Note: the PDK is modified. The flow below ran on IHP SG13G2 with a modified .lib file, in which the cells' delays, pin capacitances and power were randomly rescaled. The results are therefore not those of the original IHP SG13G2. The other PDK files (.lef, .gds, wire RC) are unchanged.

## src/rtl/reg_write_arbiter_pkg.sv

```systemverilog
// Shared constants and helpers for the register-write arbiter.
//   RR_PTR_RST : round-robin pointer value after reset (requester 0 first)
//   wrap_inc   : index + 1 modulo n, used for the pointer advance
package reg_write_arbiter_pkg;

  localparam int RR_PTR_RST = 0;

  function automatic int wrap_inc(input int idx, input int n);
    return (idx + 1 >= n) ? 0 : idx + 1;
  endfunction

endpackage

```

## src/rtl/reg_write_arbiter_if.sv

```systemverilog
// Requester / register-bank bus of the write arbiter.
//   req, req_addr, req_data : per-requester write requests (packed, requester i at [i*W +: W])
//   ack                     : one-cycle grant pulse back to the requester
//   reg_en, reg_data        : one-hot enable and common data into the register bank
//   err, busy               : out-of-range write flag, any-request-pending flag
// slave = arbiter side, master = requester/bank side.
interface reg_write_arbiter_if #(
  parameter int NUM_REQ  = 4,
  parameter int NUM_REGS = 8,
  parameter int DATA_W   = 32
);
  localparam int AW = $clog2(NUM_REGS);

  logic [NUM_REQ-1:0]        req;
  logic [NUM_REQ*AW-1:0]     req_addr;
  logic [NUM_REQ*DATA_W-1:0] req_data;
  logic [NUM_REQ-1:0]        ack;
  logic [NUM_REGS-1:0]       reg_en;
  logic [DATA_W-1:0]         reg_data;
  logic                      err;
  logic                      busy;

  modport slave (
    input  req, req_addr, req_data,
    output ack, reg_en, reg_data, err, busy
  );

  modport master (
    output req, req_addr, req_data,
    input  ack, reg_en, reg_data, err, busy
  );
endinterface

```

## src/rtl/reg_write_arbiter_rr_arbiter.sv

```systemverilog
// Combinational round-robin arbiter.
//   eligible : requests competing this cycle
//   rr_ptr   : highest-priority index this cycle
//   grant    : one-hot winner (all zero if nothing eligible)
//   winner   : binary index of the winner
//   gnt_vld  : a winner exists
module rr_arbiter #(
  parameter int NUM_REQ = 4,
  localparam int PW = $clog2(NUM_REQ)
) (
  input  logic [NUM_REQ-1:0] eligible,
  input  logic [PW-1:0]      rr_ptr,
  output logic [NUM_REQ-1:0] grant,
  output logic [PW-1:0]      winner,
  output logic               gnt_vld
);
  int idx;

  // Walk the rotation starting at rr_ptr; first eligible index wins.
  always_comb begin
    grant   = '0;
    winner  = '0;
    gnt_vld = 1'b0;
    idx     = 0;
    for (int k = 0; k < NUM_REQ; k++) begin
      idx = int'(rr_ptr) + k;
      if (idx >= NUM_REQ) idx = idx - NUM_REQ;
      for (int i = 0; i < NUM_REQ; i++) begin
        if (i == idx && eligible[i] && !gnt_vld) begin
          gnt_vld  = 1'b1;
          grant[i] = 1'b1;
          winner   = PW'(i);
        end
      end
    end
  end
endmodule

```

## src/rtl/reg_write_arbiter.sv

```systemverilog
// Round-robin arbiter for the single write port of a register bank.
//   clk, rst_n : clock, asynchronous active-low reset
//   bus        : requester side (req/req_addr/req_data -> ack) and bank side
//                (reg_en one-hot, reg_data), plus err and busy
// One write issues per cycle; all outputs are registered, so a request
// seen in cycle N is issued (ack + bank enable) in cycle N+1.
module reg_write_arbiter
  import reg_write_arbiter_pkg::*;
#(
  parameter int NUM_REQ  = 4,
  parameter int NUM_REGS = 8,
  parameter int DATA_W   = 32
) (
  input  logic               clk,
  input  logic               rst_n,
  reg_write_arbiter_if.slave bus
);
  localparam int AW = $clog2(NUM_REGS);
  localparam int PW = $clog2(NUM_REQ);

  logic [NUM_REQ-1:0]  ack_q, ack_d;
  logic [NUM_REGS-1:0] reg_en_q, reg_en_d;
  logic [DATA_W-1:0]   reg_data_q, reg_data_d;
  logic                err_q, err_d;
  logic [PW-1:0]       rr_ptr_q, rr_ptr_d;

  logic [NUM_REQ-1:0]  eligible, grant;
  logic [PW-1:0]       winner;
  logic                gnt_vld;
  logic [AW-1:0]       win_addr;
  logic [DATA_W-1:0]   win_data;

  // A requester still holds req during its ack cycle; mask it so the same
  // request is not granted twice.
  assign eligible = bus.req & ~ack_q;
  assign bus.busy = |eligible;

  rr_arbiter #(.NUM_REQ(NUM_REQ)) u_rr (
    .eligible (eligible),
    .rr_ptr   (rr_ptr_q),
    .grant    (grant),
    .winner   (winner),
    .gnt_vld  (gnt_vld)
  );

  always_comb begin
    ack_d      = grant;
    reg_en_d   = '0;
    reg_data_d = reg_data_q;
    err_d      = 1'b0;
    rr_ptr_d   = rr_ptr_q;
    win_addr   = bus.req_addr[int'(winner)*AW +: AW];
    win_data   = bus.req_data[int'(winner)*DATA_W +: DATA_W];
    if (gnt_vld) begin
      reg_data_d = win_data;
      rr_ptr_d   = PW'(wrap_inc(int'(winner), NUM_REQ));
      // Out-of-range targets are acked but flagged and never enabled.
      if (int'(win_addr) < NUM_REGS) reg_en_d[win_addr] = 1'b1;
      else                           err_d              = 1'b1;
    end
  end

  always_ff @(posedge clk or negedge rst_n) begin
    if (!rst_n) begin
      ack_q      <= '0;
      reg_en_q   <= '0;
      reg_data_q <= '0;
      err_q      <= 1'b0;
      rr_ptr_q   <= PW'(RR_PTR_RST);
    end else begin
      ack_q      <= ack_d;
      reg_en_q   <= reg_en_d;
      reg_data_q <= reg_data_d;
      err_q      <= err_d;
      rr_ptr_q   <= rr_ptr_d;
    end
  end

  assign bus.ack      = ack_q;
  assign bus.reg_en   = reg_en_q;
  assign bus.reg_data = reg_data_q;
  assign bus.err      = err_q;
endmodule

```

## src/flat_wrapper.sv

```systemverilog
// flat-port wrapper written by rule: the top's interface ports become plain ports
module reg_write_arbiter_flat import reg_write_arbiter_pkg::*;
#(
  parameter int NUM_REQ  = 4,
  parameter int NUM_REGS = 8,
  parameter int DATA_W   = 32
)
  (clk, rst_n, bus_req, bus_req_addr, bus_req_data, bus_ack, bus_reg_en, bus_reg_data, bus_err, bus_busy);
  reg_write_arbiter_if #(.NUM_REQ(NUM_REQ), .NUM_REGS(NUM_REGS), .DATA_W(DATA_W)) bus_i ();
  input  logic clk;
  input  logic rst_n;
  input wire logic [$bits(bus_i.req)-1:0] bus_req;
  input wire logic [$bits(bus_i.req_addr)-1:0] bus_req_addr;
  input wire logic [$bits(bus_i.req_data)-1:0] bus_req_data;
  output wire logic [$bits(bus_i.ack)-1:0] bus_ack;
  output wire logic [$bits(bus_i.reg_en)-1:0] bus_reg_en;
  output wire logic [$bits(bus_i.reg_data)-1:0] bus_reg_data;
  output wire logic [$bits(bus_i.err)-1:0] bus_err;
  output wire logic [$bits(bus_i.busy)-1:0] bus_busy;
  assign bus_i.req = bus_req;
  assign bus_i.req_addr = bus_req_addr;
  assign bus_i.req_data = bus_req_data;
  assign bus_ack = bus_i.ack;
  assign bus_reg_en = bus_i.reg_en;
  assign bus_reg_data = bus_i.reg_data;
  assign bus_err = bus_i.err;
  assign bus_busy = bus_i.busy;
  reg_write_arbiter #(.NUM_REQ(NUM_REQ), .NUM_REGS(NUM_REGS), .DATA_W(DATA_W)) u_core (.clk(clk), .rst_n(rst_n), .bus(bus_i));
endmodule
```

## config.mk

```make
export PLATFORM = ihp-sg13g2
export DESIGN_NAME = reg_write_arbiter_flat
export DESIGN_NICKNAME = d
export VERILOG_FILES = /design/src/rtl/reg_write_arbiter_pkg.sv /design/src/rtl/reg_write_arbiter_if.sv /design/src/rtl/reg_write_arbiter_rr_arbiter.sv /design/src/rtl/reg_write_arbiter.sv /design/src/flat_wrapper.sv
export SDC_FILE = /design/constraint.sdc
export NUM_CORES = 1
export LEC_CHECK = 0
export ABC_AREA = 1
export BUFFER_PORTS_ARGS = -buffer_cell sg13g2_buf_2
export CORE_ASPECT_RATIO = 0.8
export CORE_UTILIZATION = 42
export CTS_CLUSTER_DIAMETER = 50
export DETAILED_ROUTE_END_ITERATION = 12
export LIB_FILES = /design/modified/sg13g2_stdcell_typ_1p20V_25C.lib
export PLACE_DENSITY = 0.77
export SYNTH_ARGS = -nofsm -noshare
export SYNTH_HDL_FRONTEND = slang
export SYNTH_SLANG_ARGS = --single-unit
```

## constraint.sdc

```tcl
create_clock -name clk -period 1.6 [get_ports clk]
set_input_delay 0.16 -clock clk [delete_from_list [all_inputs] [get_ports clk]]
set_output_delay 0.16 -clock clk [all_outputs]
set_load 0.01 [all_outputs]
```

## ihp-sg13g2_excerpts/config.mk

```make
# From ihp-sg13g2/config.mk (excerpt)
# A value set with ?= is a default, which the design's own settings replace.
export DONT_USE_CELLS += \
sg13g2_lgcp_1 \
sg13g2_sighold \
sg13g2_slgcp_1 \
sg13g2_dfrbp_2
export CORE_MARGIN ?= 17.5
export PLACE_DENSITY ?= 0.65
export MIN_ROUTING_LAYER    ?= Metal2
export MAX_ROUTING_LAYER    ?= Metal5
```

## ihp-sg13g2_excerpts/tech.lef

```lef
# From ihp-sg13g2/lef/sg13g2_tech.lef (excerpt)
LAYER Metal1
  TYPE ROUTING ;
  DIRECTION HORIZONTAL ;
  PITCH 0.42 ;
  WIDTH 0.16 ;
END Metal1
LAYER Metal2
  TYPE ROUTING ;
  DIRECTION VERTICAL ;
  PITCH 0.48 ;
  WIDTH 0.20 ;
END Metal2
LAYER Metal3
  TYPE ROUTING ;
  DIRECTION HORIZONTAL ;
  PITCH 0.42 ;
  WIDTH 0.20 ;
END Metal3
LAYER Metal4
  TYPE ROUTING ;
  DIRECTION VERTICAL ;
  PITCH 0.48 ;
  WIDTH 0.20 ;
END Metal4
LAYER Metal5
  TYPE ROUTING ;
  DIRECTION HORIZONTAL ;
  PITCH 0.42 ;
  WIDTH 0.20 ;
END Metal5
# From ihp-sg13g2/lef/sg13g2_stdcell.lef (excerpt)
SITE CoreSite
  CLASS CORE ;
  SIZE 0.48 BY 3.78 ;
END CoreSite
```

## ihp-sg13g2_excerpts/setRC.tcl

```tcl
# From ihp-sg13g2/setRC.tcl (excerpt)
# kohm/um and pF/um, for estimates until the routed wires are extracted.
set_layer_rc -layer Metal2 -resistance 2.53519E-03 -capacitance 1.69121E-04
set_layer_rc -layer Metal3 -resistance 1.54329E-03 -capacitance 1.82832E-04
set_layer_rc -layer Metal4 -resistance 6.31424E-04 -capacitance 1.66454E-04
set_layer_rc -layer Metal5 -resistance 6.84051E-04 -capacitance 8.57431E-05
set_wire_rc -signal -resistance 2.07259E-03 -capacitance 1.73072E-04
set_wire_rc -clock -resistance 2.48603E-03 -capacitance 1.44812E-04
```

## ihp-sg13g2_excerpts/modified/cells.lib

```liberty
/* Modified .lib (not the original IHP SG13G2 values) */
/* An excerpt, not the whole library; the values are the modified ones that the flow read. Cells:
   for some kinds of gate, the type with the most instances after synthesis (run 1). It also covers
   part of the worst setup path after layout (run 1). Some of that path's arcs have their delay
   table, with only the index points near the path's slews and loads. Of an arc's conditions, only
   those that set its delay on the path are kept. The other tables are samples, cut to their first
   index points. Everything else is left out. */
/* /design/modified/sg13g2_stdcell_typ_1p20V_25C.lib (modified) */
library (sg13g2_stdcell_typ_1p20V_25C) {
  delay_model : table_lookup;
  capacitive_load_unit (1,pf);
  leakage_power_unit : "1pW";
  time_unit : "1ns";
  voltage_unit : "1V";
  nom_voltage : 1.2;
  power_lut_template (POWER_7x7ds1) {
    variable_1 : input_transition_time;
    variable_2 : total_output_net_capacitance;
  }
  lu_table_template (TIMING_DELAY_7x7ds1) {
    variable_1 : input_net_transition;
    variable_2 : total_output_net_capacitance;
  }
  power_lut_template (passive_POWER_7x1ds1) {
    variable_1 : input_transition_time;
  }
  cell (sg13g2_a21oi_1) {
    area : 9.072;
    cell_leakage_power : 82.4234;
    pin (Y) {
      direction : "output";
      function : "!((A1*A2)+B1)";
      timing () {
        related_pin : "B1";
        timing_sense : negative_unate;
        timing_type : combinational;
        when : "(A1 * !A2)";
        cell_rise (TIMING_DELAY_7x7ds1) {
          index_1 ("0.0186, 0.0966, 0.174");
          index_2 ("0.001, 0.0234");
          values ( \
            "0.0451368, 0.18144", \
            "0.0729037, 0.217381", \
            "0.0898241, 0.251657" \
          );
        }
      }
    }
    pin (A1) {
      direction : "input";
      capacitance : 0.00253169;
    }
    pin (A2) {
      direction : "input";
      capacitance : 0.00256157;
    }
    pin (B1) {
      direction : "input";
      capacitance : 0.00241776;
    }
  }
  cell (sg13g2_buf_1) {
    area : 7.2576;
    cell_leakage_power : 104.801;
    pin (X) {
      direction : "output";
      function : "A";
      timing () {
        related_pin : "A";
        timing_sense : positive_unate;
        timing_type : combinational;
        cell_rise (TIMING_DELAY_7x7ds1) {
          index_1 ("0.0186, 0.0966");
          index_2 ("0.001, 0.0234");
          values ( \
            "0.0581501, 0.134919", \
            "0.0970799, 0.174597" \
          );
        }
      }
    }
    pin (A) {
      direction : "input";
      capacitance : 0.00185598;
    }
  }
  cell (sg13g2_dfrbpq_1) {
    area : 48.9888;
    cell_leakage_power : 444.149;
    pin (Q) {
      direction : "output";
      function : "IQ";
    }
    pin (CLK) {
      direction : "input";
      capacitance : 0.00249271;
      internal_power () {
        rise_power (passive_POWER_7x1ds1) {
          index_1 ("0.0186, 0.0966");
          values ( \
            "0.0122619, 0.0118332" \
          );
        }
      }
    }
    pin (D) {
      direction : "input";
      capacitance : 0.00127766;
    }
    pin (RESET_B) {
      direction : "input";
      capacitance : 0.00457799;
    }
    ff (IQ,IQN) {
      clear : "RESET_B'";
      clocked_on : "CLK";
      next_state : "D";
    }
  }
  cell (sg13g2_dfrbpq_2) {
    area : 50.8032;
    pin (Q) {
      direction : "output";
      function : "IQ";
      timing () {
        related_pin : "CLK";
        timing_sense : non_unate;
        timing_type : rising_edge;
        cell_rise (TIMING_DELAY_7x7ds1) {
          index_1 ("0.0186, 0.0966");
          index_2 ("0.001, 0.0468");
          values ( \
            "0.159105, 0.227283", \
            "0.194777, 0.262946" \
          );
        }
      }
    }
    pin (CLK) {
      direction : "input";
      capacitance : 0.00250115;
    }
    pin (D) {
      direction : "input";
      capacitance : 0.00128095;
    }
    pin (RESET_B) {
      direction : "input";
      capacitance : 0.00461765;
    }
    ff (IQ,IQN) {
      clear : "RESET_B'";
      clocked_on : "CLK";
      next_state : "D";
    }
  }
  cell (sg13g2_inv_1) {
    area : 5.4432;
    cell_leakage_power : 68.6735;
    pin (Y) {
      direction : "output";
      function : "!(A)";
    }
    pin (A) {
      direction : "input";
      capacitance : 0.0026954;
    }
  }
  cell (sg13g2_inv_4) {
    area : 10.8864;
    pin (Y) {
      direction : "output";
      function : "!(A)";
      timing () {
        related_pin : "A";
        timing_sense : negative_unate;
        timing_type : combinational;
        cell_fall (TIMING_DELAY_7x7ds1) {
          index_1 ("0.0186, 0.0966, 0.174");
          index_2 ("0.001, 0.0936");
          values ( \
            "0.0193549, 0.085816", \
            "0.0380566, 0.140036", \
            "0.0475213, 0.180436" \
          );
        }
      }
    }
    pin (A) {
      direction : "input";
      capacitance : 0.0105478;
    }
  }
  cell (sg13g2_nand2_1) {
    area : 7.2576;
    cell_leakage_power : 90.1826;
    pin (Y) {
      direction : "output";
      function : "!(A*B)";
      internal_power () {
        related_pin : "B";
        rise_power (POWER_7x7ds1) {
          index_1 ("0.0186, 0.0966");
          index_2 ("0.001, 0.0234, 0.039");
          values ( \
            "0.00230178, 0.00247588, 0.00244675", \
            "0.00212177, 0.00231524, 0.00232138" \
          );
        }
      }
    }
    pin (A) {
      direction : "input";
      capacitance : 0.00236646;
    }
    pin (B) {
      direction : "input";
      capacitance : 0.00244206;
    }
  }
  cell (sg13g2_nand2_2) {
    area : 10.8864;
    pin (Y) {
      direction : "output";
      function : "!(A*B)";
      timing () {
        related_pin : "B";
        timing_sense : negative_unate;
        timing_type : combinational;
        cell_fall (TIMING_DELAY_7x7ds1) {
          index_1 ("0.0186, 0.0966, 0.174");
          index_2 ("0.001, 0.0468, 0.078");
          values ( \
            "0.0301858, 0.119867, 0.179709", \
            "0.0516199, 0.153138, 0.213625", \
            "0.0636537, 0.181533, 0.24476" \
          );
        }
      }
    }
    pin (A) {
      direction : "input";
      capacitance : 0.00458513;
    }
    pin (B) {
      direction : "input";
      capacitance : 0.00468477;
    }
  }
  cell (sg13g2_nor2_1) {
    area : 7.2576;
    cell_leakage_power : 96.1913;
    pin (Y) {
      direction : "output";
      function : "!(A+B)";
      internal_power () {
        related_pin : "B";
        rise_power (POWER_7x7ds1) {
          index_1 ("0.0186, 0.0966");
          index_2 ("0.001, 0.0234, 0.039");
          values ( \
            "0.00294143, 0.0034916, 0.0034949", \
            "0.00283158, 0.00315806, 0.00320483" \
          );
        }
      }
    }
    pin (A) {
      direction : "input";
      capacitance : 0.00270621;
    }
    pin (B) {
      direction : "input";
      capacitance : 0.00259796;
    }
  }
  cell (sg13g2_nor2_2) {
    area : 10.8864;
    pin (Y) {
      direction : "output";
      function : "!(A+B)";
      timing () {
        related_pin : "B";
        timing_sense : negative_unate;
        timing_type : combinational;
        cell_rise (TIMING_DELAY_7x7ds1) {
          index_1 ("0.0186, 0.0966, 0.174, 0.3294");
          index_2 ("0.001, 0.0234");
          values ( \
            "0.0329246, 0.105276", \
            "0.05468, 0.141237", \
            "0.0658748, 0.17131", \
            "0.0813999, 0.217297" \
          );
        }
      }
    }
    pin (A) {
      direction : "input";
      capacitance : 0.00516495;
    }
    pin (B) {
      direction : "input";
      capacitance : 0.00498784;
    }
  }
  cell (sg13g2_o21ai_1) {
    area : 9.072;
    cell_leakage_power : 144.37;
    pin (Y) {
      direction : "output";
      function : "!((A1+A2)*B1)";
      timing () {
        related_pin : "B1";
        timing_sense : negative_unate;
        timing_type : combinational;
        when : "(!A1 * A2)";
        cell_fall (TIMING_DELAY_7x7ds1) {
          index_1 ("0.0186, 0.0966");
          index_2 ("0.001, 0.0234");
          values ( \
            "0.0277846, 0.114133", \
            "0.0467, 0.150064" \
          );
        }
      }
    }
    pin (A1) {
      direction : "input";
      capacitance : 0.00229265;
    }
    pin (A2) {
      direction : "input";
      capacitance : 0.00227161;
    }
    pin (B1) {
      direction : "input";
      capacitance : 0.00218255;
    }
  }
  cell (sg13g2_tielo) {
    area : 7.2576;
    cell_leakage_power : 56.691;
    pin (L_LO) {
      direction : "output";
      function : "0";
    }
  }
}
```

(results with the modified .lib)
== Word-level counts from Yosys, hierarchy flattened ==
Cells that the tools add are included.
Storage, ports and cells
  register bits: 46
  latch bits: 0
  memory bits (writable): 0
  bits in read-only memories: 0
  bits of input ports: 146
  output and inout port bits: 46
  word-level logic and storage cells: 142
  memories kept: 0
Cells by class
  add/sub/neg operators: 8
  multipliers: 1
  div/mod/pow operators: 0
  magnitude comparators: 7
  eq/ne operators: 12
  shift operators: 2
  multiplexer cells: 54
  bitwise operators: 2
  reduce and logical (&&, ||, !) cells: 52
Operators with widths (number)
  3-bit by 32-bit equality test with 1-bit output, first input constant: 8
  2-bit by 32-bit equality test with 1-bit output, first input constant: 4
  32-bit logical NOT: 4
  32-bit 2-to-1 mux: 4
  128-bit by 8-bit variable part select with 32-bit output: 1
  1-bit 2-to-1 mux: 33
  1-bit logical AND: 32
  12-bit by 32-bit variable part select with 3-bit output: 1
  2-bit 2-to-1 mux: 15
  1-bit logical NOT: 15
  3-bit >= comparator, second input constant: 4
  3-bit by 3-bit subtractor with 4-bit output, second input constant: 3
  8-bit 2-to-1 mux: 1
  2-bit by 1-bit adder with 3-bit output, second input constant: 2
  2-bit by 2-bit adder with 3-bit output, second input constant: 2
  4-bit bitwise AND: 1
  3-bit by 4-bit < comparator with 1-bit output, second input constant: 1
  2-bit by 2-bit multiplier with 4-bit output, second input constant: 1
  4-bit inverter: 1
  4-bit OR reduction: 1
  2-bit by 3-bit subtractor with 4-bit output, second input constant: 1
  1-bit demux with 3-bit select: 1
  2-bit by 3-bit >= comparator with 1-bit output, second input constant: 1
  3-bit by 1-bit >= comparator with 1-bit output, second input constant: 1

== Logic depth before layout (Yosys ltp) ==
Gate-level depths: netlist (run 1).
  depth in word-level cells: 57
  gate-level depth with buffers: 21
  depth with buffers taken out: 19

== Hierarchy ==
From an unflattened synthesis (run 1), not the netlist that was laid out.
Second synthesis, totals
  cells, all modules: 545
  area, all modules: 6666.1 um^2
Modules (own cells, without submodules)
  reg_write_arbiter: times used 1, cells each 487, area an instance 6174.4 um^2, seq. area each 2253.5 um^2
  rr_arbiter: times used 1, cells each 58, area an instance 491.7 um^2, seq. area each 0.0 um^2

== Worst setup path before layout (run 1) ==
OpenSTA, ideal clock, no wires.
  kind: flip-flop to flip-flop
  from: register u_core.rr_ptr_q[0]
  to: register u_core.reg_data_q[19] (netlist: u_core.bus.reg_data[19])
  library setup time: 0.114 ns
  data arrival time: 1.480 ns
  data required time: 1.486 ns
  path slack: 0.006 ns
  stages on the path, launching flop included: 19
  buffers on the path: 4
  period minus slack after synthesis: 1.594 ns
  cells stage by stage: dfrbpq_1 > nor2_1 > nand2_2 > nand2_2 > nor2_2 > nand4_1 > nor3_2 > nand2_2 > nor2_2 > nand4_1 > buf_4 > nand2_2 > buf_8 > nand2_2 > buf_4 > buf_8 > o21ai_1 > nor2_1 > nor2_1
Between the ends
  cells in the longest elaborated chain, start to end: 51
RTL lines
  from (decl): RTL line reg_write_arbiter.sv:25  | logic [PW-1:0] rr_ptr_q, rr_ptr_d;
  from (signal assigned): RTL line reg_write_arbiter.sv:69  | rr_ptr_q <= PW'(RR_PTR_RST);
  from (signal assigned): RTL line reg_write_arbiter.sv:75  | rr_ptr_q <= rr_ptr_d;
  2-bit by 3-bit subtractor with 4-bit output / 2-bit by 3-bit >= comparator with 1-bit output (equally long branches): RTL line reg_write_arbiter_rr_arbiter.sv:27  | if (idx >= NUM_REQ) idx = idx - NUM_REQ;
  32-bit 2-to-1 mux: RTL line reg_write_arbiter_rr_arbiter.sv:27
  32-bit logical NOT: RTL line reg_write_arbiter_rr_arbiter.sv:29  | if (i == idx && eligible[i] && !gnt_vld) begin
  1-bit logical AND: RTL line reg_write_arbiter_rr_arbiter.sv:29
  1-bit 2-to-1 mux: RTL line reg_write_arbiter_rr_arbiter.sv:29
  1-bit logical NOT: RTL line reg_write_arbiter_rr_arbiter.sv:29
  1-bit logical AND: RTL line reg_write_arbiter_rr_arbiter.sv:29
  1-bit 2-to-1 mux: RTL line reg_write_arbiter_rr_arbiter.sv:29
  [35 not listed]
  1-bit 2-to-1 mux: RTL line reg_write_arbiter_rr_arbiter.sv:29
  1-bit logical NOT: RTL line reg_write_arbiter_rr_arbiter.sv:29
  1-bit logical AND: RTL line reg_write_arbiter_rr_arbiter.sv:29
  1-bit 2-to-1 mux: RTL line reg_write_arbiter_rr_arbiter.sv:29
  1-bit logical NOT: RTL line reg_write_arbiter_rr_arbiter.sv:29
  1-bit logical AND: RTL line reg_write_arbiter_rr_arbiter.sv:29
  2-bit 2-to-1 mux: RTL line reg_write_arbiter_rr_arbiter.sv:29
  128-bit by 8-bit variable part select with 32-bit output: RTL line reg_write_arbiter.sv:53  | win_data = bus.req_data[int'(winner)*DATA_W +: DATA_W];
  to (signal assigned): RTL line reg_write_arbiter.sv:73  | reg_data_q <= reg_data_d;
  to (decl): RTL line reg_write_arbiter.sv:23  | logic [DATA_W-1:0] reg_data_q, reg_data_d;
Parallel ways exist; a longest one is shown, timed or not.
A chain may end at the register's enable or synchronous reset.

== Final worst setup path (run 1) ==
Same ends and word-level chain as after synthesis.

== Use of the excerpt's cells after synthesis (run 1) ==
Cells by type
  nor2_1: number 116, area of all instances 841.9 um^2
  nand2_1: number 94, area of all instances 682.2 um^2
  inv_1: number 81, area of all instances 440.9 um^2
  o21ai_1: number 67, area of all instances 607.8 um^2
  dfrbpq_1: number 46, area of all instances 2253.5 um^2
  a21oi_1: number 37, area of all instances 335.7 um^2
  nand2_2: number 10, area of all instances 108.9 um^2
  buf_1: number 10, area of all instances 72.6 um^2
  nor2_2: number 7, area of all instances 76.2 um^2
  inv_4: number 2, area of all instances 21.8 um^2
  tielo: number 1, area of all instances 7.3 um^2
  other types (12): number 57, area of all instances 682.2 um^2
  total: number 528, area of all instances 6130.9 um^2

== Slew, load and delay along the final worst setup path (run 1) ==
Extracted parasitics: loads include the wires, and delays are computed at the effective capacitance, not at the whole load.
Launch
  kind: flip-flop to flip-flop
  clock arrival at the launching flip-flop: 0.2608 ns
Arc by arc
  dfrbpq_2: pins CLK -> Q, edges rise -> rise, input wire delay 0.0000 ns, slew at the input 0.0512 ns, load capacitance 0.0347 pF, arc delay 0.2240 ns
  inv_4: pins A -> Y, edges rise -> fall, input wire delay 0.0002 ns, slew at the input 0.0768 ns, load capacitance 0.0113 pF, arc delay 0.0436 ns
  nand2_2: pins A -> Y, edges fall -> rise, input wire delay 0.0001 ns, slew at the input 0.0286 ns, load capacitance 0.0104 pF, arc delay 0.0332 ns
  nor2_1: pins B -> Y, edges rise -> fall, input wire delay 0.0001 ns, slew at the input 0.0370 ns, load capacitance 0.0054 pF, arc delay 0.0405 ns
  nor2_2: pins B -> Y, edges fall -> rise, input wire delay 0.0000 ns, slew at the input 0.0326 ns, load capacitance 0.0095 pF, arc delay 0.0651 ns
  buf_1: pins A -> X, edges rise -> rise, input wire delay 0.0001 ns, slew at the input 0.0603 ns, load capacitance 0.0072 pF, arc delay 0.1001 ns
  buf_1: pins A -> X, edges rise -> rise, input wire delay 0.0001 ns, slew at the input 0.0458 ns, load capacitance 0.0028 pF, arc delay 0.0780 ns
  buf_1: pins A -> X, edges rise -> rise, input wire delay 0.0000 ns, slew at the input 0.0265 ns, load capacitance 0.0052 pF, arc delay 0.0766 ns
  buf_1: pins A -> X, edges rise -> rise, input wire delay 0.0001 ns, slew at the input 0.0360 ns, load capacitance 0.0046 pF, arc delay 0.0794 ns
  buf_1: pins A -> X, edges rise -> rise, input wire delay 0.0000 ns, slew at the input 0.0339 ns, load capacitance 0.0053 pF, arc delay 0.0806 ns
  buf_1: pins A -> X, edges rise -> rise, input wire delay 0.0001 ns, slew at the input 0.0366 ns, load capacitance 0.0038 pF, arc delay 0.0766 ns
  nand4_1: pins B -> Y, edges rise -> fall, input wire delay 0.0000 ns, slew at the input 0.0300 ns, load capacitance 0.0091 pF, arc delay 0.1257 ns
  nor2_2: pins B -> Y, edges fall -> rise, input wire delay 0.0002 ns, slew at the input 0.1186 ns, load capacitance 0.0072 pF, arc delay 0.0833 ns
  nand2_2: pins B -> Y, edges rise -> fall, input wire delay 0.0001 ns, slew at the input 0.0664 ns, load capacitance 0.0224 pF, arc delay 0.0884 ns
  buf_2: pins A -> X, edges fall -> fall, input wire delay 0.0004 ns, slew at the input 0.0714 ns, load capacitance 0.0330 pF, arc delay 0.1508 ns
  buf_2: pins A -> X, edges fall -> fall, input wire delay 0.0005 ns, slew at the input 0.0739 ns, load capacitance 0.0291 pF, arc delay 0.1462 ns
  a21oi_1: pins B1 -> Y, edges fall -> rise, input wire delay 0.0001 ns, slew at the input 0.0669 ns, load capacitance 0.0076 pF, arc delay 0.1043 ns
  o21ai_1: pins B1 -> Y, edges rise -> fall, input wire delay 0.0001 ns, slew at the input 0.0945 ns, load capacitance 0.0043 pF, arc delay 0.0613 ns
  nand2_1: pins A -> Y, edges fall -> rise, input wire delay 0.0000 ns, slew at the input 0.0448 ns, load capacitance 0.0034 pF, arc delay 0.0338 ns
  nor2_1: pins B -> Y, edges rise -> fall, input wire delay 0.0000 ns, slew at the input 0.0310 ns, load capacitance 0.0030 pF, arc delay 0.0322 ns
  nor2_1: pins B -> Y, edges fall -> rise, input wire delay 0.0000 ns, slew at the input 0.0361 ns, load capacitance 0.0018 pF, arc delay 0.0484 ns
At the end point
  data arrival time: 2.0353 ns
  data required time: 1.7510 ns
  path slack: -0.2844 ns

(results with the modified .lib)
==> impl_metrics.py, run 1 <==
metrics = {
    "run_status": {
        "status": "complete, but fails checks",
        "failed_checks": "negative setup slack",
    },
    "critical_path": {
        "crit_family": "buffers and inverters",
        "worst_path_most_repeated_cell": "buf_1",
        "worstSetupPathType": "flop to flop",
        "critPathLaunchType": "flop",
        "r2r_cells": 20,
        "critPathSlowestCell": "dfrbpq_2",
        "arrival_ns": 2.04,
        "cp.required_ns": 1.75,
        "critPathMaxFanout": 8,
        "endpoint_kind": "flop",
        "worstPathCellList": "inv_4 > nand2_2 > nor2_1 > nor2_2 > buf_1 > buf_1 > buf_1 > buf_1 > buf_1 > buf_1 > nand4_1 > nor2_2 > nand2_2 > buf_2 > buf_2 > a21oi_1 > o21ai_1 > nand2_1 > nor2_1 > nor2_1",
        "critical-path-max-stage-delay_ns": 0.22,
        "path_buf_inv": 9,
        "cp_num_cells": 20,
    },
    "logic_synthesis": {
        "synth.most_common_cell": "nor2_1",
        "synth_largest_area_cell": "dfrbpq_1",
        "synth_cell_types": 23,
        "synthCells": 528,
        "synth_commonest_cells": "nor2_1 (116), nand2_1 (94), inv_1 (81)",
        "synth_seq_area_share_pct": 36.76,
        "synth_ff_type": "dfrbpq_1",
        "syn_nets": 674,
        "synth_warnings": 1,
        "synth_area_leaders": "dfrbpq_1 (37%), nor2_1 (14%), nand2_1 (11%)",
        "ys_seq_elements": 46,
        "synth_top_area_share_pct": 36.76,
        "synth_area_per_cell_um2": 11.61,
        "synth.cell_area_um2": 6131,
    },
    "cts": {
        "cts_buffers": 9,
        "htree_levels": 3,
        "clock_latency_ns": 0.26,
        "cts_buffer_depth": 2,
        "cts.sinks": 46,
        "cts_hold_buffers": 0,
        "clk_pin_slew_ns": 0.05,
        "cts_root_buf": "buf_4",
        "cts_tree": "done",
    },
    "floorplanning": {
        "coreArea_um2": 14220,
        "die_w_um": 170.1,
        "die_h_um": 143.1,
        "io_pins": 192,
        "tapCellCount": 0,
        "rows": 28,
        "initial_utilization_pct": 43.10,
        "dieArea_um2": 24330,
    },
    "timing": {
        "skew_ns": 0.005997,
        "hold_viol": 0,
        "setup_viol": 45,
        "rsz0062_at_grt": "yes",
        "holdWs_ns": 0.1479,
        "finalCritPeriodShare_pct": 117.8,
        "period_minus_slack_ns": 1.884,
        "finalMaxSlewViolations": 0,
        "slew_headroom_pct": 90.53,
        "fmaxAchievable_mhz": 530.7,
        "worstMarginPinSlew_ns": 0.2374,
        "setup_slack_ns": -0.2843,
        "fanout_violations": 0,
    },
    "drt": {
        "wl_metal2_um": 9366,
        "vias": 4190,
        "wl_metal3_um": 8460,
        "postRouteAntennaNets": 0,
        "drc": 0,
        "first_pass_iters": 4,
        "via_per_inst": 5.073,
        "drt_wl_total_um": 18530,
        "wl_metal4_um": 657,
        "routedWlPerCell_um": 22.44,
        "top_layer_used": "Metal5",
        "drt_iter0_drc": 300,
    },
    "finish": {
        "syn_to_final_growth_pct": 49.25,
        "fin_nets": 972,
        "antenna-diode-count": 0,
        "final_layout_size_suffix_gt1_share_pct": 36.44,
        "stdcell_area_um2": 9150,
    },
    "min_path": {
        "min_path_type": "input port to async pin",
    },
    "place": {
        "post_dp_cell_area_um2": 8194,
        "io_buffer_count": 190,
        "finalWeightedCongestion": 0.5988,
        "dp.final_hpwl_um": 15210,
    },
    "grt": {
        "grt_pass1_vias": 4206,
        "grt_overflow_total": 0,
        "antenna_found_initial": 0,
        "grt_start_max_net_pins": 9,
        "grt_pass1_wl_um": 27660,
        "grtUsageTotal_pct": 10.05,
    },
    "run": {
        "max_cap_viol_count": 0,
    },
}
worst register-to-register path, delay by kind of cell, from the launching register on:
kind	cells	stage delay (ns)
simple gates	9	0.55
compound gates	2	0.16
flops	1	0.22
buf+inv	9	0.84
area by class of cell:
cell class,instances,area [µm²]
inverters,86,497.1
clock inverters,2,10.89
clock buffers,9,130.6
repair buffers,318,3157
multi-input cells,364,3088
fillers,784,5075
flip-flops and latches,46,2259
tie cells,1,7.258
stage by stage:
step           setup TNS (ns)  utilization [%]  std cells  setup slack (ns)
4_1_cts                -5.672            62.88        813           -0.1823
3_3_place_gp           -5.995            57.60        784           -0.1813
3_5_place_dp           -8.748            57.60        784           -0.2786
6_report               -9.694            64.32        826           -0.2843
5_1_grt                -16.57            64.32        826           -0.4321
2_1_floorplan               0                -        528          0.005837
cell usage in the layout (no fill, tap or decap), types with 2 or more instances in the layout:
cell,count
nor2b_2,2
a21oi_1,36
inv_2,4
buf_1,82
nand4_1,9
dfrbpq_1,43
nor3_2,4
buf_4,17
nor2_2,15
inv_1,80
buf_16,2
nand3_1,9
o21ai_1,67
buf_8,21
nor2_1,108
inv_4,4
nand2_2,22
nand2b_1,6
nand2_1,82
dfrbpq_2,3
buf_2,205
a21oi_2,2
layer usage:
layer   global-route usage (%)  up-vias
Metal1                       -     2250
Metal2                   24.26     1823
Metal3                   16.56      115
Metal4                  0.2886        2
Metal5                       0        -
worst paths after layout:
kind	from	endpoint	slack, ns
max	u_core.rr_ptr_q[0]	u_core.bus.reg_data[19]	-0.28
min	rst_n	u_core.bus.reg_data[29]	0.15
max reg2reg	u_core.rr_ptr_q[0]	u_core.bus.reg_data[19]	-0.28
min reg2reg	u_core.bus.reg_data[12]	u_core.bus.reg_data[12]	0.30
max in group asynchronous	rst_n	u_core.bus.ack[0]	0.89
min in group clk	bus_req_data[68]	u_core.bus.reg_data[4]	0.15
cell families (layout without fill, tap and decap cells):
logic type / Yosys count / count (layout) / synth area share [%]
AND/OR/NAND/NOR: 259 / 259 / 33.06
other: 1 / 1 / 0.1184
buffers and inverters: 117 / 415 / 14.44
flip-flops: 46 / 46 / 36.76
AO/OA/AOI/OAI: 105 / 105 / 15.63
what timing repair did:
item                                   CTS  global route
setup buffers                           18            13
endpoints found under the hold margin    0             0
pin swaps                               32            23
resized for setup                       69            28
setup endpoints to repair               45            46
state kept, by name, summed over array words and instances (netlist names):
name / cells
u_core.bus.reg_en: 8
u_core.bus.ack: 4
u_core.bus.reg_data: 32
u_core.rr_ptr_q: 2
Power of run 1 is not shown: default switching activity piles up to over one toggle a cycle in this logic, so the estimate is an artifact.
==> run 2: changes to the inputs <==
CORE_MARGIN = 24   (was default)
(results with the modified .lib)
==> run 2 against run 1 <==
The flow still finishes with violations (negative setup slack). Global-route usage decreased by 0.58 points. Clock-buffer cell count unchanged. Via count increased by 6.3%. Worst setup slack got worse by 0.0074 ns. Cell count increased by 0.85%. Largest cell class unchanged.
==> impl_metrics.py, run 2 (synthesized netlist as in run 1, its figures left out) <==
metrics = {
    "timing": {
        "slew_headroom_pct": 90.31,
        "hold_viol": 0,
        "finalSetupTns_ns": -11.15,
        "finalCritPeriodShare_pct": 118.2,
        "period_minus_slack_ns": 1.892,
        "setup_slack_ns": -0.2918,
        "setup_viol": 46,
        "rsz0062_at_grt": "yes",
        "skew_ns": 0.008419,
        "fmaxAchievable_mhz": 528.6,
        "finalMaxSlewViolations": 0,
        "fanout_violations": 0,
        "worstMarginPinSlew_ns": 0.2429,
    },
    "critical_path": {
        "critPathLaunchType": "flop",
        "worstSetupPathType": "flop to flop",
        "critPathSlowestCell": "dfrbpq_2",
        "critical-path-max-stage-delay_ns": 0.22,
        "critPathMaxFanout": 6,
        "crit_family": "simple AND/OR/NAND/NOR gates",
        "endpoint_kind": "flop",
        "worst_path_most_repeated_cell": "nand2_2",
        "path_buf_inv": 5,
        "worstPathCellList": "inv_4 > nor2_2 > buf_1 > nand2_1 > nand4_1 > buf_2 > inv_1 > nand2_1 > nand2_2 > nand2b_1 > a21oi_2 > nand2_2 > nor2_2 > buf_8 > nand2_2 > nand3_1 > nand2_2 > nor2_2",
        "arrival_ns": 2.04,
        "cp_num_cells": 18,
        "r2r_cells": 18,
        "cp.required_ns": 1.75,
    },
    "floorplanning": {
        "io_pins": 192,
        "rows": 27,
        "die_h_um": 156.1,
        "tapCellCount": 0,
        "initial_utilization_pct": 44.54,
        "coreArea_um2": 13770,
        "die_w_um": 183.1,
        "dieArea_um2": 28570,
    },
    "grt": {
        "grt_pass1_wl_um": 30320,
        "grt_start_max_net_pins": 9,
        "grt_pass1_vias": 4475,
        "grt_overflow_total": 0,
        "antenna_found_initial": 0,
        "grtUsageTotal_pct": 9.469,
    },
    "finish": {
        "final_layout_size_suffix_gt1_share_pct": 41.90,
        "antenna-diode-count": 0,
        "final_common_cell": "buf_2",
        "fin_util_pct": 68.79,
        "syn_to_final_growth_pct": 54.45,
        "fin_nets": 979,
        "instances_no_fill": 833,
        "largest_register_ffs": 32,
        "most-common-layout-cells": "buf_2 (211), nor2_1 (99), inv_1 (80)",
    },
    "place": {
        "dp_cells": 789,
        "dp.final_hpwl_um": 17030,
        "place_ws_ns": -0.2869,
        "finalWeightedCongestion": 0.6114,
        "io_buffer_count": 190,
    },
    "cts": {
        "cts_buffer_depth": 2,
        "htree_levels": 3,
        "cts.sinks": 46,
        "cts_tree": "done",
        "cts_buffers": 9,
        "clock_latency_ns": 0.27,
        "cts_root_buf": "buf_4",
        "clk_pin_slew_ns": 0.06,
    },
    "min_path": {
        "min_path_type": "input port to async pin",
    },
    "drt": {
        "drc": 0,
        "via_per_inst": 5.348,
        "vias": 4455,
        "routedWlPerCell_um": 25.60,
        "postRouteAntennaNets": 0,
        "first_pass_iters": 5,
        "drt_wl_total_um": 21330,
        "drt_iter0_drc": 342,
    },
    "run_status": {
        "failed_checks": "negative setup slack",
        "status": "complete, but fails checks",
    },
    "run": {
        "max_cap_viol_count": 0,
    },
}
-- run 2: cell count changes in the layout (fill, tap and decap cells not counted), moves of 3 or more --
| cell | before | now |
|---|---|---|
| buf_2 | 205 | 211 |
| nand2_2 | 22 | 47 |
| nor2_1 | 108 | 99 |
| nand2_1 | 82 | 57 |
| buf_4 | 17 | 14 |
| buf_1 | 82 | 77 |
| nor2_2 | 15 | 24 |
| buf_8 | 21 | 30 |
-- run 2: layout make-up --
type	count	area, µm²
clock buffers	9	130.6
tie cells	1	7.258
repair buffers	325	3344
inverters	86	500.8
flip-flops and latches	46	2261
fillers	726	4297
clock inverters	2	10.89
multi-input cells	364	3215
-- run 2: worst paths after layout --
| kind | from | to | slack [ns] |
|---|---|---|---|
| max | u_core.rr_ptr_q[0] | u_core.bus.reg_en[3] | -0.29 |
| min | rst_n | u_core.bus.reg_data[4] | 0.14 |
| max reg2reg | u_core.rr_ptr_q[0] | u_core.bus.reg_en[3] | -0.29 |
| min reg2reg | u_core.bus.reg_data[27] | u_core.bus.reg_data[27] | 0.30 |
| max in group asynchronous | rst_n | u_core.bus.reg_data[10] | 0.88 |
| min in group clk | bus_req_data[67] | u_core.bus.reg_data[3] | 0.14 |
-- run 2: per-layer routing --
layer | global-route usage [%] | wire, µm
Metal5 | 0 | 22
Metal4 | 0.3658 | 951
Metal3 | 15.73 | 9512
Metal2 | 22.61 | 10840
-- run 2: stage by stage --
stage	hold slack, ns	area, µm²
final	0.1351	9469
after global routing	0.1188	9469
after CTS	0.1174	8918
after detailed placement	0.2915	8254
after global placement	0.2875	8254
after floorplan	0.2522	6131
-- run 2: worst register-to-register path: stages (launching register included) --
cell and delay [ns]:
dfrbpq_2 0.22, inv_4 0.04, nor2_2 0.08, buf_1 0.10, nand2_1 0.07, nand4_1 0.07
buf_2 0.11, inv_1 0.05, nand2_1 0.07, nand2_2 0.06, nand2b_1 0.11, a21oi_2 0.11
nand2_2 0.12, nor2_2 0.15, buf_8 0.14, nand2_2 0.06, nand3_1 0.06, nand2_2 0.10
nor2_2 0.06
-- run 2: timing repair --
item	in CTS	in global routing
setup buffers	30	7
hold buffers	0	0
pin swaps	12	51
cloned	0	0
resized for setup	47	99
endpoints found under the setup margin	44	47
Power of run 2 is left out for the same reason.
==> run 3: changes to the inputs <==
ABC_AREA = default   (was 1)
PLACE_DENSITY = 0.78   (was 0.77)
(results with the modified .lib)
==> run 3 against run 2 <==
The flow now finishes without violations. Hold slack got worse by 0.039 ns. Non-clock buffer count fell by 72. Sequential cell count unchanged. Clock skew rose by 0.011 ns. Worst setup slack better by 0.43 ns. Register-to-register slack better by 0.45 ns. Core utilization shrank 10 points. Routed wire length down 14%. First-iteration DRC count down 42%. Fmax is 30% higher. Area after synthesis decreased by 4.0%. Sequential share of layout area increased by 4.8 points. Largest cell class is now multi-input gates. Highest routed layer is now Metal4.
==> impl_metrics.py, run 3 <==
metrics = {
    "run_status": {
        "status": "finished, final reports clean",
    },
    "drt": {
        "postRouteAntennaNets": 0,
        "drc": 0,
        "first_pass_iters": 4,
        "routedWlPerCell_um": 28.96,
        "vias": 3605,
        "drt_wl_total_um": 18450,
        "via_per_inst": 5.659,
        "drt_iter0_drc": 199,
    },
    "floorplanning": {
        "dieArea_um2": 27750,
        "tapCellCount": 0,
        "coreArea_um2": 13470,
        "io_pins": 192,
        "initial_utilization_pct": 43.69,
        "die_h_um": 153.9,
        "rows": 27,
        "die_w_um": 180.4,
    },
    "logic_synthesis": {
        "synth_largest_area_cell": "dfrbpq_1",
        "synth.most_common_cell": "nand2_1",
        "synthSimpleGateAreaFrac_pct": 36.28,
        "synth_top_area_share_pct": 38.29,
        "synthCells": 406,
        "synth-xor-area-share_pct": 0,
        "synth_area_per_cell_um2": 14.50,
        "synth_ff_type": "dfrbpq_1",
        "synth.cell_area_um2": 5886,
        "synth_warnings": 1,
        "syn_nets": 552,
        "synth_area_leaders": "dfrbpq_1 (38%), mux2_1 (12%), nand3_1 (10%)",
        "synth_compound_area_share_pct": 5.820,
        "synth_comb_area_leader": "simple AND/OR/NAND/NOR gates",
        "synth_seq_area_share_pct": 38.29,
        "ys_seq_elements": 46,
        "synth_commonest_cells": "nand2_1 (70), nand3_1 (67), dfrbpq_1 (46)",
        "synthMuxAreaShare_pct": 11.71,
        "synth_cell_types": 32,
    },
    "finish": {
        "final_common_cell": "buf_2",
        "syn_to_final_growth_pct": 33.42,
        "antenna-diode-count": 0,
        "most-common-layout-cells": "buf_2 (201), nand2_1 (70), nand3_1 (67)",
        "fin_nets": 783,
        "stdcell_area_um2": 7853,
        "fin_util_pct": 58.29,
        "fillers": 781,
        "final_layout_size_suffix_gt1_share_pct": 34.38,
        "largest_register_ffs": 32,
    },
    "critical_path": {
        "cp.required_ns": 1.44,
        "rrSetupSlack_ns": 0.16,
        "worstReg2RegEnd": "u_core.bus.reg_data[16]",
        "critPathMaxFanout": 7,
        "worstReg2RegStart": "u_core.rr_ptr_q[0]",
        "r2r_cells": 8,
        "worstSetupPathType": "flop to output port",
        "critPathLaunchType": "flop",
        "arrival_ns": 1.30,
        "endpoint_kind": "output port",
    },
    "cts": {
        "cts_hold_buffers": 0,
        "htree_levels": 3,
        "cts_root_buf": "buf_4",
        "cts_buffer_depth": 2,
        "cts_tree": "done",
        "clk_pin_slew_ns": 0.07,
        "cts.sinks": 46,
        "clock_latency_ns": 0.28,
        "cts_buffers": 9,
    },
    "timing": {
        "finalCritPeriodShare_pct": 91.10,
        "slew_headroom_pct": 88.34,
        "period_minus_slack_ns": 1.458,
        "setup_viol": 0,
        "fanout_violations": 0,
        "worstMarginPinSlew_ns": 0.2923,
        "skew_ns": 0.01947,
        "hold_viol": 0,
        "finalSetupTns_ns": 0,
        "finalMaxSlewViolations": 0,
        "fmaxAchievable_mhz": 686.0,
    },
    "place": {
        "io_buffer_count": 190,
        "dp.final_hpwl_um": 15820,
        "post_dp_cell_area_um2": 7646,
        "finalWeightedCongestion": 0.6376,
    },
    "min_path": {
        "hold_depth": 3,
        "hold_start": "bus_req[0]",
        "hold_end": "u_core.bus.ack[0]",
        "min_path_type": "input port to flop",
    },
    "power_and_ir_drop": {
        "p_leak_nw": 382.2,
        "total_power_mw": 6.257,
        "p_per_area_nw_per_um2": 796.8,
        "vdd_drop_max_uv": 8600,
    },
    "grt": {
        "grt_start_max_net_pins": 9,
        "antenna_found_initial": 0,
        "grtUsageTotal_pct": 8.696,
        "grt_pass1_wl_um": 27110,
        "grt_pass1_vias": 3845,
        "grt_overflow_total": 0,
    },
    "run": {
        "max_cap_viol_count": 0,
    },
}
## run 3: cell count changes in the layout (fill, tap and decap cells not counted), moves of 38 or more
cell	previous run	this run
nand3_1	9	67
nand2_2	47	0
o21ai_1	67	9
mux2_1	0	38
nor2_1	99	10
inv_1	80	10
## run 3: final cells by class
class | instances | area, µm² | share of cell area, %
flip-flops and latches | 46 | 2253 | 28.70
clock inverters | 2 | 10.89 | 0.1386
tie cells | 1 | 7.258 | 0.09242
multi-input cells | 316 | 3173 | 40.41
repair buffers | 253 | 2215 | 28.21
inverters | 10 | 61.69 | 0.7856
clock buffers | 9 | 130.6 | 1.664
## run 3: worst max-delay path by stage
stage,start,endpoint,depth (start not counted)
after floorplan,bus_req[0],u_core.bus.reg_en[0],8
after global placement,u_core.rr_ptr_q[1],u_core.bus.reg_data[28],9
after detailed placement,bus_req[2],u_core.bus.reg_data[28],10
after CTS,u_core.rr_ptr_q[1],u_core.bus.reg_data[28],8
after global routing,u_core.bus.ack[0],u_core.bus.reg_data[23],8
final,u_core.bus.ack[0],bus_busy,6
## run 3: kinds of logic (layout without fill, tap and decap cells)
group / after synthesis / count (layout)
AOI/OAI and AO/OA: 33 / 33
buffers and inverters: 43 / 274
DFF: 46 / 46
muxes: 38 / 38
other: 1 / 1
and+or+nand+nor: 245 / 245
## run 3: metal layers
metal / track usage (%) / vias to the layer above / wire, µm
Metal1: - / 1877 / -
Metal2: 18.75 / 1630 / 8435
Metal3: 16.16 / 98 / 9518
Metal4: 0.09674 / 0 / 492
Metal5: 0 / - / 0
## run 3: worst max-delay path, cell delays in order, from the launching register on
cell and delay [ns]:
dfrbpq_1 0.21, nor2b_2 0.07, buf_1 0.13, nor4_2 0.23
buf_4 0.21, inv_1 0.06, buf_2 0.10
## run 3: metrics by stage
| stage | std cells | setup WS (ns) | hold WS (ns) |
|---|---|---|---|
| 2_1_floorplan | 406 | 0.3848 | 0.2522 |
| 3_3_place_gp | 621 | 0.03258 | 0.2624 |
| 3_5_place_dp | 621 | -0.03220 | 0.2685 |
| 4_1_cts | 632 | 0.02993 | 0.08045 |
| 5_1_grt | 637 | -0.001529 | 0.08367 |
| 6_report | 637 | 0.1423 | 0.09589 |
## run 3: report_power, final
part           total (mW)  internal (mW)  switching, mW
sequential           2.79           2.62          0.172
clock               0.403          0.159          0.244
combinational        3.07           1.53           1.53
## run 3: timing repair
item,CTS,global route
hold endpoints to repair,0,0
pin swaps,0,3
resized for setup,1,7
setup endpoints to repair,6,42
setup buffers,0,5
No activity file was read; power rests on OpenSTA's default activity.
